$ cat config.mk
export PLATFORM = ihp-sg13g2
export DESIGN_NAME = z80_bus_master_flat
export DESIGN_NICKNAME = d
export VERILOG_FILES = /design/src/rtl/z80_bus_master_if.sv /design/src/rtl/z80_bus_master.sv /design/src/flat_wrapper.sv
export SDC_FILE = /design/constraint.sdc
export NUM_CORES = 1
export LEC_CHECK = 0
export BUFFER_PORTS_ARGS = -buffer_cell sg13g2_buf_4
export CORE_ASPECT_RATIO = 0.5
export CORE_MARGIN = 20
export CORE_UTILIZATION = 47
export DETAILED_ROUTE_END_ITERATION = 8
export GPL_TIMING_DRIVEN = 1
export PLACE_DENSITY = 0.75
export SLEW_MARGIN = 20
export SYNTH_ARGS = -nofsm -noshare
export SYNTH_HDL_FRONTEND = slang
export SYNTH_SLANG_ARGS = --single-unit
$ cat constraint.sdc
create_clock -name clk -period 1.6 [get_ports clk]
set_clock_uncertainty 0.1 [all_clocks]
set_input_delay 0.32 -clock clk [delete_from_list [all_inputs] [get_ports clk]]
set_output_delay 0.32 -clock clk [all_outputs]
set_load 0.02 [all_outputs]
$ cat src/rtl/z80_bus_master_if.sv
// Bus-initiator request/response handshake plus Z80 address/data/strobe bus.
// master = the initiator (z80_bus_master); slave = the requester/target side.
interface z80_bus_master_if #(
  parameter int ADDR_W = 16,
  parameter int DATA_W = 8
);
  logic              req_valid;
  logic              req_ready;
  logic              req_write;
  logic              req_io;
  logic              req_m1;
  logic [ADDR_W-1:0] req_addr;
  logic [DATA_W-1:0] req_wdata;
  logic              rsp_valid;
  logic [DATA_W-1:0] rsp_rdata;
  logic              rsp_timeout;
  logic [ADDR_W-1:0] address;
  logic [DATA_W-1:0] data_out;
  logic              data_oe;
  logic [DATA_W-1:0] data_in;
  logic              mreq_n;
  logic              ioreq_n;
  logic              rd_n;
  logic              wr_n;
  logic              m1_n;
  logic              rfsh_n;
  logic              wait_n;
  logic              busy;

  modport master (
    input  req_valid, req_write, req_io, req_m1, req_addr, req_wdata, data_in, wait_n,
    output req_ready, rsp_valid, rsp_rdata, rsp_timeout, address, data_out, data_oe,
           mreq_n, ioreq_n, rd_n, wr_n, m1_n, rfsh_n, busy
  );

  modport slave (
    output req_valid, req_write, req_io, req_m1, req_addr, req_wdata, data_in, wait_n,
    input  req_ready, rsp_valid, rsp_rdata, rsp_timeout, address, data_out, data_oe,
           mreq_n, ioreq_n, rd_n, wr_n, m1_n, rfsh_n, busy
  );
endinterface

$ cat src/rtl/z80_bus_master.sv
// Z80-timed memory/IO bus initiator (T1/T2/TW/T3) with WAIT handling and wait timeout.
// Optional Z80_BUS_MASTER_REFRESH_EN adds the opcode-fetch refresh phase (T3/T4) and R register.
module z80_bus_master #(
  parameter int ADDR_W   = 16,
  parameter int DATA_W   = 8,
  parameter int T_DIV    = 1,
  parameter int MAX_WAIT = 255
) (
  input  logic             clk,
  input  logic             rst,
  z80_bus_master_if.master bus
);

  localparam int TCW = (T_DIV > 1) ? $clog2(T_DIV) : 1;
  localparam int WCW = (MAX_WAIT > 0) ? $clog2(MAX_WAIT + 1) : 1;

  typedef enum logic [3:0] {
    S_IDLE,
    S_T1H,
    S_T1L,
    S_T2H,
    S_T2L,
    S_TWH,
    S_TWL,
    S_T3H,
    S_T3L
`ifdef Z80_BUS_MASTER_REFRESH_EN
    ,
    S_T4H,
    S_T4L
`endif
  } state_t;

  state_t            state, state_nxt;
  logic [TCW-1:0]    tcnt;
  logic              t_last;
  logic [WCW-1:0]    wcnt, wcnt_nxt;
  logic              r_write, r_io, r_fetch, r_abort, abort_nxt;
  logic              accept;

  logic              wr_f, io_f, fetch_f;
  logic              act_t1l, act_t2h, act_t2l;
  logic              mreq_d, ioreq_d, rd_d, wr_d, m1_d, oe_d;

  logic [ADDR_W-1:0] address_q;
  logic [DATA_W-1:0] data_out_q;
  logic              data_oe_q;
  logic              mreq_q, ioreq_q, rd_q, wr_q, m1_q;
  logic [DATA_W-1:0] rdata_cap;
  logic              rsp_valid_q;
  logic [DATA_W-1:0] rsp_rdata_q;
  logic              rsp_timeout_q;

`ifdef Z80_BUS_MASTER_REFRESH_EN
  logic              rfsh_d, rfsh_q, refr;
  logic [7:0]        r_reg;
`endif

  assign t_last = (tcnt == TCW'(T_DIV - 1));

  // Next-state: every non-IDLE state advances only on its last clk.
  always_comb begin
    state_nxt = state;
    wcnt_nxt  = wcnt;
    abort_nxt = r_abort;
    accept    = 1'b0;
    if (state == S_IDLE) begin
      if (bus.req_valid) begin
        accept    = 1'b1;
        state_nxt = S_T1H;
        wcnt_nxt  = '0;
        abort_nxt = 1'b0;
      end
    end else if (t_last) begin
      case (state)
        S_T1H: state_nxt = S_T1L;
        S_T1L: state_nxt = S_T2H;
        S_T2H: state_nxt = S_T2L;
        S_T2L: state_nxt = (r_io || !bus.wait_n) ? S_TWH : S_T3H;
        S_TWH: state_nxt = S_TWL;
        S_TWL: begin
          if (bus.wait_n) begin
            state_nxt = S_T3H;
          end else if ((MAX_WAIT != 0) && (wcnt == WCW'(MAX_WAIT))) begin
            state_nxt = S_T3L;
            abort_nxt = 1'b1;
          end else begin
            state_nxt = S_TWH;
            wcnt_nxt  = wcnt + WCW'(1);
          end
        end
        S_T3H: state_nxt = S_T3L;
`ifdef Z80_BUS_MASTER_REFRESH_EN
        S_T3L: state_nxt = (r_fetch && !r_abort) ? S_T4H : S_IDLE;
        S_T4H: state_nxt = S_T4L;
`endif
        default: state_nxt = S_IDLE;
      endcase
    end
  end

  // Strobes are decoded from the next state so the registered outputs line up with the state.
  always_comb begin
    wr_f    = accept ? bus.req_write : r_write;
    io_f    = accept ? bus.req_io : r_io;
    fetch_f = accept ? (bus.req_m1 & ~bus.req_io & ~bus.req_write) : r_fetch;
    act_t1l = state_nxt inside {S_T1L, S_T2H, S_T2L, S_TWH, S_TWL, S_T3H};
    act_t2h = state_nxt inside {S_T2H, S_T2L, S_TWH, S_TWL, S_T3H};
    act_t2l = state_nxt inside {S_T2L, S_TWH, S_TWL, S_T3H};
    mreq_d  = ~(~io_f & act_t1l);
    ioreq_d = ~(io_f & act_t2h);
    rd_d    = ~(~wr_f & (io_f ? act_t2h : act_t1l));
    wr_d    = ~(wr_f & (io_f ? act_t2h : act_t2l));
    m1_d    = ~(fetch_f & (act_t1l | (state_nxt == S_T1H)));
    oe_d    = wr_f & (act_t1l | (state_nxt == S_T3L));
`ifdef Z80_BUS_MASTER_REFRESH_EN
    refr    = fetch_f & ~abort_nxt;
    mreq_d  = mreq_d & ~(refr & (state_nxt inside {S_T3L, S_T4H}));
    rfsh_d  = ~(refr & (state_nxt inside {S_T3L, S_T4H, S_T4L}));
`endif
  end

  always_ff @(posedge clk or posedge rst) begin
    if (rst) begin
      state         <= S_IDLE;
      tcnt          <= '0;
      wcnt          <= '0;
      r_write       <= 1'b0;
      r_io          <= 1'b0;
      r_fetch       <= 1'b0;
      r_abort       <= 1'b0;
      address_q     <= '0;
      data_out_q    <= '0;
      data_oe_q     <= 1'b0;
      mreq_q        <= 1'b1;
      ioreq_q       <= 1'b1;
      rd_q          <= 1'b1;
      wr_q          <= 1'b1;
      m1_q          <= 1'b1;
      rdata_cap     <= '1;
      rsp_valid_q   <= 1'b0;
      rsp_rdata_q   <= '1;
      rsp_timeout_q <= 1'b0;
`ifdef Z80_BUS_MASTER_REFRESH_EN
      rfsh_q        <= 1'b1;
      r_reg         <= 8'h00;
`endif
    end else begin
      state   <= state_nxt;
      tcnt    <= ((state == S_IDLE) || t_last) ? '0 : tcnt + TCW'(1);
      wcnt    <= wcnt_nxt;
      r_abort <= abort_nxt;
      if (accept) begin
        r_write   <= bus.req_write;
        r_io      <= bus.req_io;
        r_fetch   <= bus.req_m1 & ~bus.req_io & ~bus.req_write;
        address_q <= bus.req_addr;
        if (bus.req_write) begin
          data_out_q <= bus.req_wdata;
        end
      end
`ifdef Z80_BUS_MASTER_REFRESH_EN
      else if (state == S_T3H && state_nxt == S_T3L && r_fetch) begin
        address_q <= ADDR_W'(r_reg);
      end
      if (state == S_T4L && t_last) begin
        r_reg <= {r_reg[7], r_reg[6:0] + 7'd1};
      end
      rfsh_q <= rfsh_d;
`endif
      data_oe_q <= oe_d;
      mreq_q    <= mreq_d;
      ioreq_q   <= ioreq_d;
      rd_q      <= rd_d;
      wr_q      <= wr_d;
      m1_q      <= m1_d;
      if (state == S_T3H && t_last) begin
        rdata_cap <= bus.data_in;
      end
      rsp_valid_q <= 1'b0;
      if (state != S_IDLE && state_nxt == S_IDLE) begin
        rsp_valid_q   <= 1'b1;
        rsp_rdata_q   <= (r_write || r_abort) ? '1 : rdata_cap;
        rsp_timeout_q <= r_abort;
      end
    end
  end

  assign bus.req_ready   = (state == S_IDLE);
  assign bus.busy        = (state != S_IDLE);
  assign bus.rsp_valid   = rsp_valid_q;
  assign bus.rsp_rdata   = rsp_rdata_q;
  assign bus.rsp_timeout = rsp_timeout_q;
  assign bus.address     = address_q;
  assign bus.data_out    = data_out_q;
  assign bus.data_oe     = data_oe_q;
  assign bus.mreq_n      = mreq_q;
  assign bus.ioreq_n     = ioreq_q;
  assign bus.rd_n        = rd_q;
  assign bus.wr_n        = wr_q;
  assign bus.m1_n        = m1_q;
`ifdef Z80_BUS_MASTER_REFRESH_EN
  assign bus.rfsh_n      = rfsh_q;
`else
  assign bus.rfsh_n      = 1'b1;
`endif

endmodule

$ cat src/flat_wrapper.sv
// flat-port wrapper written by rule: the top's interface ports become plain ports
module z80_bus_master_flat 
#(
  parameter int ADDR_W   = 16,
  parameter int DATA_W   = 8,
  parameter int T_DIV    = 1,
  parameter int MAX_WAIT = 255
)
  (clk, rst, bus_req_valid, bus_req_write, bus_req_io, bus_req_m1, bus_req_addr, bus_req_wdata, bus_data_in, bus_wait_n, bus_req_ready, bus_rsp_valid, bus_rsp_rdata, bus_rsp_timeout, bus_address, bus_data_out, bus_data_oe, bus_mreq_n, bus_ioreq_n, bus_rd_n, bus_wr_n, bus_m1_n, bus_rfsh_n, bus_busy);
  z80_bus_master_if #(.ADDR_W(ADDR_W), .DATA_W(DATA_W)) bus_i ();
  input  logic clk;
  input  logic rst;
  input wire logic [$bits(bus_i.req_valid)-1:0] bus_req_valid;
  input wire logic [$bits(bus_i.req_write)-1:0] bus_req_write;
  input wire logic [$bits(bus_i.req_io)-1:0] bus_req_io;
  input wire logic [$bits(bus_i.req_m1)-1:0] bus_req_m1;
  input wire logic [$bits(bus_i.req_addr)-1:0] bus_req_addr;
  input wire logic [$bits(bus_i.req_wdata)-1:0] bus_req_wdata;
  input wire logic [$bits(bus_i.data_in)-1:0] bus_data_in;
  input wire logic [$bits(bus_i.wait_n)-1:0] bus_wait_n;
  output wire logic [$bits(bus_i.req_ready)-1:0] bus_req_ready;
  output wire logic [$bits(bus_i.rsp_valid)-1:0] bus_rsp_valid;
  output wire logic [$bits(bus_i.rsp_rdata)-1:0] bus_rsp_rdata;
  output wire logic [$bits(bus_i.rsp_timeout)-1:0] bus_rsp_timeout;
  output wire logic [$bits(bus_i.address)-1:0] bus_address;
  output wire logic [$bits(bus_i.data_out)-1:0] bus_data_out;
  output wire logic [$bits(bus_i.data_oe)-1:0] bus_data_oe;
  output wire logic [$bits(bus_i.mreq_n)-1:0] bus_mreq_n;
  output wire logic [$bits(bus_i.ioreq_n)-1:0] bus_ioreq_n;
  output wire logic [$bits(bus_i.rd_n)-1:0] bus_rd_n;
  output wire logic [$bits(bus_i.wr_n)-1:0] bus_wr_n;
  output wire logic [$bits(bus_i.m1_n)-1:0] bus_m1_n;
  output wire logic [$bits(bus_i.rfsh_n)-1:0] bus_rfsh_n;
  output wire logic [$bits(bus_i.busy)-1:0] bus_busy;
  assign bus_i.req_valid = bus_req_valid;
  assign bus_i.req_write = bus_req_write;
  assign bus_i.req_io = bus_req_io;
  assign bus_i.req_m1 = bus_req_m1;
  assign bus_i.req_addr = bus_req_addr;
  assign bus_i.req_wdata = bus_req_wdata;
  assign bus_i.data_in = bus_data_in;
  assign bus_i.wait_n = bus_wait_n;
  assign bus_req_ready = bus_i.req_ready;
  assign bus_rsp_valid = bus_i.rsp_valid;
  assign bus_rsp_rdata = bus_i.rsp_rdata;
  assign bus_rsp_timeout = bus_i.rsp_timeout;
  assign bus_address = bus_i.address;
  assign bus_data_out = bus_i.data_out;
  assign bus_data_oe = bus_i.data_oe;
  assign bus_mreq_n = bus_i.mreq_n;
  assign bus_ioreq_n = bus_i.ioreq_n;
  assign bus_rd_n = bus_i.rd_n;
  assign bus_wr_n = bus_i.wr_n;
  assign bus_m1_n = bus_i.m1_n;
  assign bus_rfsh_n = bus_i.rfsh_n;
  assign bus_busy = bus_i.busy;
  z80_bus_master #(.ADDR_W(ADDR_W), .DATA_W(DATA_W), .T_DIV(T_DIV), .MAX_WAIT(MAX_WAIT)) u_core (.clk(clk), .rst(rst), .bus(bus_i));
endmodule
# [After elaboration in Yosys (flattened, before gate mapping)]
# Cells that the tools add are included.
[classes] add_sub_neg=2 n_eq_ne=20 mux=29 n_bitwise=20 reduce_logical=17
[ops] op="$mux 8" n=7
[ops] op="$eq 4x3->1 const B" n=8
[ops] op="$pmux 4 s7" n=1
[ops] op="$mux 4" n=5
[ops] op="$eq 4x2->1 const B" n=4
[ops] op="$mux 1" n=15
[ops] op="$not 1->1" n=10
[ops] op="$reduce_and 5->1" n=2
[ops] op="$add 8x1->8 const B" n=1
[ops] op="$and 1x1->1" n=8
[ops] op="$eq 4x1->1 const B" n=2
[ops] op="$eq 8x8->1 const B" n=1
[ops] op="$logic_not 4->1" n=2
[ops] op="$reduce_bool 4->1" n=2
[ops] op="$ne 2x2->1 const B" n=3
[ops] op="$reduce_bool 6->1" n=1
[ops] op="$reduce_bool 5->1" n=1
[ops] op="$eq 4x4->1 const B" n=1
[ops] op="$reduce_bool 2->1" n=2
[ops] op="$logic_or 1x1->1" n=3
[ops] op="$logic_and 1x1->1" n=2
[ops] op="$mux 2" n=1
[ops] op="$ne 2x1->1 const B" n=1
[ops] op="$or 1x1->1" n=2
[ops] op="other kinds (3)" n=3
[word_totals] regBits=65 input_bits=39 output_inout_bits=43 wordCells=107

# [Depth between registers and ports, before layout]
# Gate-level depths: netlist (run 1).
[logic_depth] word_depth=11 depth_mapped=8

# [Worst setup path before layout (run 1)]
# Ideal clock, no wire load.
[synth_path] path_kind="reg2reg" from="reg u_core.state[1]" to="reg u_core.rd_q, in the netlist u_core.bus.rd_n" setup_ns=0.130 arrival_ns=1.093 required_time_ns=1.370 setup_slack_ns=0.277 stages_incl_launch_ff=9 synth_period_minus_slack_ns=1.323 path_cell_list="dfrbpq_1 -> buf_8 -> nor4_2 -> and2_1 -> buf_8 -> nand2_2 -> and2_1 -> inv_2 -> a21oi_1"
[synth_lines] item="start: declaration" line_no="z80_bus_master.sv:34" text="state_t state, state_nxt;"
[synth_lines] item="start signal: assignment" line_no="z80_bus_master.sv:149" text="state <= state_nxt;"
[synth_lines] item="$logic_not 4->1"
[synth_lines] item="named net bus_req_ready" line_no="flat_wrapper.sv:21" text="output wire logic [$bits(bus_i.req_ready)-1:0] bus_req_ready;"
[synth_lines] item="$mux 1" line_no="z80_bus_master.sv:67" text="if (state == S_IDLE) begin"
[synth_lines] item="$mux 1" line_no="z80_bus_master.sv:104" text="wr_f = accept ? bus.req_write : r_write;"
[synth_lines] item="named net u_core.wr_f" line_no="z80_bus_master.sv:41" text="logic wr_f, io_f, fetch_f;"
[synth_lines] item="$not 1->1" line_no="z80_bus_master.sv:112" text="rd_d = ~(~wr_f & (io_f ? act_t2h : act_t1l));"
[synth_lines] item="$and 1x1->1" line_no="z80_bus_master.sv:112"
[synth_lines] item="$not 1->1" line_no="z80_bus_master.sv:112"
[synth_lines] item="end signal: assignment" line_no="z80_bus_master.sv:174" text="rd_q <= rd_d;"
[synth_lines] item="end: declaration" line_no="z80_bus_master.sv:48" text="logic mreq_q, ioreq_q, rd_q, wr_q, m1_q;"
# The timed path passes the listed nets, and every way through them passes these cells.
# A chain may end at the register's enable or synchronous reset.

# [Worst setup path in the final report (run 1)]
[layout_path] from="reg u_core.state[1]" to="reg u_core.m1_q, in the netlist u_core.bus.m1_n"
[layout_between] elab_chain_cells=9
[layout_rtl] item="$eq 4x3->1 (tied with other cells)" line_no="z80_bus_master.sv:75" text="case (state)"
[layout_rtl] item="$pmux 4 s7" line_no="z80_bus_master.sv:75"
[layout_rtl] item="$mux 4" line_no="z80_bus_master.sv:74" text="end else if (t_last) begin"
[layout_rtl] item="$mux 4" line_no="z80_bus_master.sv:67"
[layout_rtl] item="$eq 4x2->1 / $eq 4x3->1 (equally long branches)" line_no="z80_bus_master.sv:107" text="act_t1l = state_nxt inside {S_T1L, S_T2H, S_T2L, S_TWH, S_TWL, S_T3H};"
[layout_rtl] item="$reduce_bool 6->1" line_no="z80_bus_master.sv:107"
[layout_rtl] item="$or 1x1->1" line_no="z80_bus_master.sv:114" text="m1_d = ~(fetch_f & (act_t1l | (state_nxt == S_T1H)));"
[layout_rtl] item="$and 1x1->1 (*)" line_no="z80_bus_master.sv:114"
[layout_rtl] item="$not 1->1 (*)" line_no="z80_bus_master.sv:114"
[layout_rtl] item="end signal: assignment" line_no="z80_bus_master.sv:176" text="m1_q <= m1_d;"
[layout_rtl] item="end: declaration" line_no="z80_bus_master.sv:48"
# Every way passes the cells marked *; elsewhere a longest branch is shown, timed or not.

==> results_dict.tcl, run 1 <==
set metrics [dict create \
    outcome "finished with violations" \
    violations "fanout limit" \
    min_period_ps 1460 \
    area_delta_synth_final_pct 39.8 \
    netlist_instances 238 \
    grt_max_degree 17 \
    crit_buf_inv 1 \
    dpl_cell_area_sq_um 6190 \
    cts_buffer_depth 2 \
    drv_fanout 1 \
    hold_violations 0 \
    die_area_sq_um 20900 \
    p_per_area_nw_per_um2 1050 \
    antenna_found_initial 0 \
    cts.sinks 64 \
    cts_setup_buffers 0 \
    ys_warn_count 1 \
    synthTopCellsByArea "dfrbpq_1, mux2_1, mux2_2, a21oi_1, nand3_1" \
    cp_slowest_cell "a22oi_1" \
    worstHoldPathType "in2reg" \
    setup.worst_path.start_class "flip-flop" \
    slowest_delay_ps 230 \
    slew-limit-headroom 0.869 \
    drcViolationCount 0 \
    die_w_um 185 \
    num_io_pins 82 \
    worst_slew_pin_slew_ps 328 \
    core_sq_um 9860 \
    numPortBuffers 80 \
    clk_pin_slew_worst_paths_ps 30 \
    dpl.hpwl_um 7560 \
    reg2reg_slack_ps 140 \
    cts_root_buf "buf_8" \
    syn_avg_cell_area_sq_um 20.9 \
    finalSetupTns_ps 0 \
    drt-pass1-iter-count 4 \
    final_util 0.704 \
    nets 389 \
    layout.cells.non_filler 348 \
    numCtsBuffers 17 \
    start_util 0.503 \
    cts_hold_buf 0 \
    crit_required_ps 1660 \
    setup_violations 0 \
    crit_arrival_ps 1520 \
    cap_violations 0 \
    path_max_fanout 8 \
    endpoint "u_core.bus.m1_n" \
    r2r-start "u_core.state[1]" \
    fin_area_sq_um 6940 \
    clock_latency_ps 280 \
    syn_nets 277 \
    worstSetupStartpoint "u_core.state[1]" \
    end_kind "flip-flop" \
    die_y_um 113 \
    yosys.area.top_type_share 0.631 \
    routedWlPerCell_um 27.1 \
    synth-seq-cells 64 \
    cpLargestDelayFamily "compound AO/OA/AOI/OAI gates" \
    synth_area_sq_um 4970 \
    grtUsageTotal 0.0635 \
    fillers 418 \
    h-tree-depth 4 \
    reg2reg_to "u_core.bus.m1_n" \
    diodes 0 \
    placed_cells 331 \
    seq_area_frac_synth 0.631 \
    period_share 0.914 \
    power.leakage_nw 251 \
    max_clock_freq_mhz 684 \
    floorplan.tapcells 0 \
    grt_pass1_wl_um 14800 \
    grt_pass1_vias 2180 \
    globalplace.congestion 0.517 \
    dr_total_vias 1935 \
    ys_types 29 \
    rsz0062_at_grt "no" \
    rows 18 \
    dr.first_iter.drc_count 170 \
    overflow 0 \
    ant_nets 0 \
    maxSlewViolCount 0 \
    cp_num_cells 6 \
    ir_drop_mv 11.4 \
    cts_resized 0 \
    reg2regPathDepth 6 \
    routed_wl_um 9440 \
    path_cells "buf_1 -> nand2_1 -> a21o_1 -> a22oi_1 -> nor2b_1 -> a21oi_1" \
    vias_per_cell 5.56 \
    drive_above_1_share 0.345 \
    cts_tree "done" \
    ys.flop_type "dfrbpq_1" \
    path_class "reg2reg" \
    synth.largest_area_cell "dfrbpq_1" \
]
-- Yosys cell counts, types with 2 or more instances --
library cell  instances
nand3_1              17
a21o_1                3
a21oi_1              17
inv_1                24
and2_1                6
nor2b_1               3
nor2_1               15
a22oi_1               2
buf_8                 2
nor4_2                2
nand4_1               2
nand2b_1              2
and3_1                2
nand2_1              13
buf_1                 7
mux2_2               11
and4_1                3
o21ai_1              14
nor3_1                3
mux2_1               18
dfrbpq_1             64
-- per-stage QoR --
stage / hold WS (ps) / total power [mW] / worst slack, ps
after floorplan: 168 / 4.43 / 277
after global placement: 182 / 5.23 / 295
after detailed placement: 184 / 5.30 / 201
after CTS: 59.3 / 7.36 / 188
after global routing: 56.4 / 7.60 / 68.5
final: 77.8 / 7.29 / 137
-- area by class of cell --
class / instances / area, sq um / share of cell area
Inverter: 25 / 140 / 0.0201
Multi-Input combinational cell: 138 / 1570 / 0.227
Tie cell: 1 / 7.26 / 0.00105
Timing Repair Buffer: 103 / 1340 / 0.193
Clock buffer: 17 / 749 / 0.108
Sequential cell: 64 / 3140 / 0.452
-- where the power goes --
group,internal (mW),switching [mW]
logic,0.952,0.930
registers,3.13,0.253
clock network,1.49,0.537
total,5.57,1.72
-- placed cells by master, fill, tap and decap left out --
| master | n |
|---|---|
| buf_4 | 80 |
| dfrbpq_1 | 64 |
| inv_1 | 23 |
| mux2_1 | 18 |
| buf_1 | 18 |
| a21oi_1 | 17 |
| nand3_1 | 17 |
| buf_16 | 16 |
| nor2_1 | 15 |
| o21ai_1 | 14 |
| nand2_1 | 13 |
| mux2_2 | 11 |
| and2_1 | 6 |
| buf_2 | 5 |
| and4_1 | 3 |
| a21o_1 | 3 |
| nor2b_1 | 3 |
| nor3_1 | 3 |
| nor4_2 | 2 |
| and3_1 | 2 |
| nand2b_1 | 2 |
| a22oi_1 | 2 |
| inv_2 | 2 |
| nand4_1 | 2 |
| nor3_2 | 1 |
| nor4_1 | 1 |
| or3_2 | 1 |
| nand2_2 | 1 |
| xor2_1 | 1 |
| tiehi | 1 |
| buf_8 | 1 |
-- state kept, by name (all words and copies together), names as in the netlist --
signal	cells
u_core.bus.m1_n	1
u_core.rdata_cap	8
u_core.bus.mreq_n	1
u_core.wcnt	8
u_core.r_io	1
u_core.bus.rsp_timeout	1
u_core.r_fetch	1
u_core.bus.rd_n	1
u_core.r_write	1
u_core.bus.address	16
u_core.bus.data_oe	1
u_core.bus.rsp_rdata	8
u_core.bus.wr_n	1
u_core.bus.rsp_valid	1
u_core.state	4
u_core.bus.ioreq_n	1
u_core.r_abort	1
u_core.bus.data_out	8
-- layer usage --
metal	routed length, um	track usage	up-vias
Metal5	0	0	-
Metal4	162	0.00133	0
Metal3	3820	0.0933	19
Metal2	5450	0.169	841
Metal1	-	-	1075
-- cells by family (layout without fill, tap and decap cells) --
family / count (synthesis) / count (layout) / share of synthesized area
AO/OA/AOI/OAI: 36 / 36 / 0.0687
AND/OR/NAND/NOR: 72 / 72 / 0.135
XOR/XNOR: 1 / 1 / 0.00292
buffers and inverters: 35 / 145 / 0.0504
multiplexers: 29 / 29 / 0.110
flip-flops: 64 / 64 / 0.631
other: 1 / 1 / 0.00146
-- worst min path at each step --
stage	startpoint	endpoint	slack, ps	cells past startpoint
4_1_cts	bus_data_in[5]	u_core.rdata_cap[5]	60	2
3_5_place_dp	u_core.rdata_cap[1]	u_core.bus.rsp_rdata[1]	180	2
6_report	bus_data_in[5]	u_core.rdata_cap[5]	80	2
3_3_place_gp	u_core.rdata_cap[7]	u_core.bus.rsp_rdata[7]	180	2
2_1_floorplan	u_core.rdata_cap[0]	u_core.bus.rsp_rdata[0]	170	2
5_1_grt	bus_data_in[5]	u_core.rdata_cap[5]	60	2
No activity file was read; power rests on OpenSTA's default activity.
==> run 2, diff against run 1 <==
CORE_ASPECT_RATIO = unset   (was 0.5)
PLACE_DENSITY = 0.86   (was 0.75)
==> results_dict.tcl, run 2 (same netlist as run 1, synthesis figures left out) <==
set metrics [dict create \
    outcome "finished with violations" \
    violations "fanout limit" \
    antenna_found_initial 0 \
    clk_pin_slew_worst_paths_ps 30 \
    drt-pass1-iter-count 4 \
    final_util 0.656 \
    cts_setup_buffers 0 \
    numCtsBuffers 17 \
    diodes 0 \
    layout.cells.non_filler 349 \
    ir_drop_mv 9.52 \
    layout_setup_ws_ps 203 \
    dpl.hpwl_um 7500 \
    slew-limit-headroom 0.889 \
    path_max_fanout 7 \
    largest_reg_flops 16 \
    dp_slack_ps 249 \
    grt-busiest-layer "Metal2" \
    routedWlPerCell_um 26.4 \
    ant_nets 0 \
    worst_slew_pin_slew_ps 278 \
    die_w_um 143 \
    cts.sinks 64 \
    floorplan.tapcells 0 \
    end_kind "output pin" \
    overflow 0 \
    placed_cells 332 \
    rows 26 \
    grt_use_metal4 0 \
    start_util 0.494 \
    dpl_cell_area_sq_um 6200 \
    final_common_cell "buf_4" \
    period_share 0.873 \
    core_sq_um 10000 \
    hold_ws_ps 32.8 \
    final_cell_mix "buf_4, dfrbpq_1, inv_1, buf_1, mux2_1" \
    area_delta_synth_final_pct 32.7 \
    hold_violations 0 \
    path_class "reg2out" \
    power.leakage_nw 277 \
    min_period_ps 1400 \
    rsz0062_at_grt "no" \
    grt_pass1_wl_um 13900 \
    cts_resized 0 \
    numPortBuffers 80 \
    maxSlewViolCount 0 \
    grt_pass1_vias 2059 \
    worstHoldPathType "in2reg" \
    metal3_usage 0.0965 \
    p_per_area_nw_per_um2 973 \
    routed_wl_um 9210 \
    cts_buffer_depth 2 \
    dr.first_iter.drc_count 72 \
    vias_per_cell 5.66 \
    clock_latency_ps 330 \
    setup.worst_path.start_class "flip-flop" \
    drv_fanout 1 \
    max_clock_freq_mhz 716 \
    nets 390 \
    dr_total_vias 1977 \
    cts_tree "done" \
    drive_above_1_share 0.332 \
    crit_required_ps 1180 \
    h-tree-depth 4 \
    drcViolationCount 0 \
    finalSetupTns_ps 0 \
    die_area_sq_um 20400 \
    fin_area_sq_um 6590 \
    cts_hold_buf 0 \
    crit_arrival_ps 980 \
    setup_violations 0 \
    die_y_um 143 \
    power_mw 6.41 \
    grtUsageTotal 0.0638 \
    cts_root_buf "buf_4" \
    globalplace.congestion 0.532 \
    cap_violations 0 \
    grtUsagemetal2 0.167 \
    grt_max_degree 17 \
    num_io_pins 82 \
]
[run 2: critical path: stages, from the launching register on]
cell and delay, ps:
dfrbpq_1 240, nor4_2 230, inv_1 90, buf_4 100
[run 2: cell type report]
cell class,count,area [sq um]
fill,435,3460
tie,1,7.26
clock buffer,17,392
inverter,25,140
multi-input combinational,138,1570
sequential,64,3140
timing repair buffer,104,1340
[run 2: worst paths after layout]
check / start / to / slack, ps / cells past startpoint
worst min register to register: u_core.rdata_cap[4] / u_core.bus.rsp_rdata[4] / 190 / 2
min in group asynchronous: rst / u_core.bus.rsp_rdata[5] / 150 / 2
max in group asynchronous: rst / u_core.bus.address[6] / 820 / 4
worst max register to register: u_core.state[0] / u_core.bus.data_out[0] / 260 / 5
worst min-delay path: bus_data_in[3] / u_core.rdata_cap[3] / 30 / 2
worst max-delay path: u_core.state[0] / bus_busy / 200 / 3
[run 2: metal layers]
metal,vias to the layer above,wire [um]
Metal4,0,205
Metal5,-,0
Metal2,868,5050
Metal1,1077,-
Metal3,32,3960
[run 2: power by group]
part / switching [mW] / internal (mW)
clock: 0.415 / 0.751
combinational: 0.908 / 0.953
sequential: 0.255 / 3.13
total: 1.58 / 4.83
==> run 3, diff against run 2 <==
SETUP_SLACK_MARGIN = 0.4   (was unset)
==> results_dict.tcl, run 3 (same netlist as run 1, synthesis figures left out) <==
set metrics [dict create \
    cp_slowest_cell "nor4_2" \
    maxSlewViolCount 0 \
    clock_latency_ps 330 \
    die_w_um 143 \
    cp_num_cells 8 \
    crit_arrival_ps 1480 \
    numCtsBuffers 17 \
    routedWlPerCell_um 27.0 \
    vias_per_cell 5.76 \
    area_delta_synth_final_pct 37.0 \
    clk_pin_slew_worst_paths_ps 30 \
    dr.first_iter.drc_count 111 \
    num_io_pins 82 \
    min_period_ps 1370 \
    max_clock_freq_mhz 728 \
    start_util 0.494 \
    finalSetupTns_ps 0 \
    cts_hold_buf 0 \
    antenna_found_initial 0 \
    globalplace.congestion 0.510 \
    grtUsageTotal 0.0666 \
    ir_drop_mv 7.61 \
    routed_wl_um 9810 \
    worstHoldPathType "in2reg" \
    cts_tree "done" \
    hold_violations 0 \
    crit_top_cell "buf_1" \
    crit_required_ps 1710 \
    die_y_um 143 \
    cts.sinks 64 \
    outcome "finished with violations" \
    worstSetupStartpoint "u_core.state[3]" \
    r2r-start "u_core.state[3]" \
    drcViolationCount 0 \
    endpoint "u_core.bus.wr_n" \
    setup.worst_path.start_class "flip-flop" \
    crit_buf_inv 3 \
    cpLargestDelayFamily "simple AND/OR/NAND/NOR gates" \
    largest_reg_flops 16 \
    core_sq_um 10000 \
    hold_depth 2 \
    reg2reg_to "u_core.bus.wr_n" \
    drt-pass1-iter-count 4 \
    rsz0062_at_grt "yes" \
    h-tree-depth 4 \
    worst_slew_pin_slew_ps 299 \
    p_per_area_nw_per_um2 971 \
    dpl.hpwl_um 7560 \
    drive_above_1_share 0.399 \
    grt_pass1_vias 2132 \
    final_common_cell "buf_4" \
    setup_violations 0 \
    cts_root_buf "buf_4" \
    dp_slack_ps 258 \
    slew-limit-headroom 0.881 \
    dpl_cell_area_sq_um 6180 \
    diodes 0 \
    grt_pass1_wl_um 14400 \
    period_share 0.859 \
    overflow 0 \
    path_max_fanout 4 \
    cap_violations 0 \
    grt_max_degree 17 \
    ant_nets 0 \
    drv_fanout 1 \
    numPortBuffers 80 \
    final_cell_mix "buf_4, dfrbpq_1, inv_1, buf_1, buf_8" \
    layout_setup_ws_ps 226 \
    power.leakage_nw 263 \
    die_area_sq_um 20400 \
    path_cells "nor4_2 -> buf_2 -> buf_1 -> buf_1 -> and2_2 -> mux2_2 -> nand2b_1 -> a21oi_2" \
    reg2reg_slack_ps 230 \
    floorplan.tapcells 0 \
    slowest_delay_ps 230 \
    violations "fanout limit" \
    rows 26 \
    fin_area_sq_um 6800 \
    cts_buffer_depth 2 \
    reg2regPathDepth 8 \
    nets 404 \
    power_mw 6.60 \
    path_class "reg2reg" \
    final_util 0.677 \
    dr_total_vias 2091 \
    end_kind "flip-flop" \
]
## run 3: cell types whose count changed in the layout (fill, tap and decap cells not counted), sizes merged
cell / previous run / this run
buf: 121 / 135
## run 3: routing by layer
layer | GRT usage | vias to the layer above | wire length, um
Metal3 | 0.0981 | 52 | 4140
Metal1 | - | 1109 | -
Metal4 | 0 | 0 | 273
Metal2 | 0.178 | 930 | 5400
Metal5 | 0 | - | 0
## run 3: metrics by stage
step,cells,hold WS (ps)
detailed placement,330,188
CTS,357,20.5
global placement,330,185
finish,363,32.5
global route,363,8.49
floorplan,238,168
## run 3: area by class of cell
type	instances	area [sq um]
Tie cell	1	7.26
Fill cell	451	3250
Multi-Input combinational cell	138	1610
Inverter	25	140
Clock buffer	17	392
Sequential cell	64	3140
Timing Repair Buffer	118	1510
## run 3: report_power, final
| part | switching [mW] | total, mW | internal, mW |
|---|---|---|---|
| sequential | 0.236 | 3.37 | 3.14 |
| combinational | 1.01 | 2.07 | 1.06 |
| clock | 0.415 | 1.17 | 0.751 |
## run 3: how the worst min path moves through the flow
stage / startpoint / end / slack (ps)
after floorplan: u_core.rdata_cap[0] / u_core.bus.rsp_rdata[0] / 170
after global placement: u_core.rdata_cap[0] / u_core.bus.rsp_rdata[0] / 190
after detailed placement: u_core.rdata_cap[0] / u_core.bus.rsp_rdata[0] / 190
after CTS: bus_data_in[0] / u_core.rdata_cap[0] / 20
after global routing: bus_data_in[0] / u_core.rdata_cap[0] / 8
final: bus_data_in[0] / u_core.rdata_cap[0] / 30
## run 3: repair_timing
item	CTS	global route
pin swaps	3	11
setup buffers	10	6
gates resized for setup	12	20
endpoints found under the setup margin	36	54
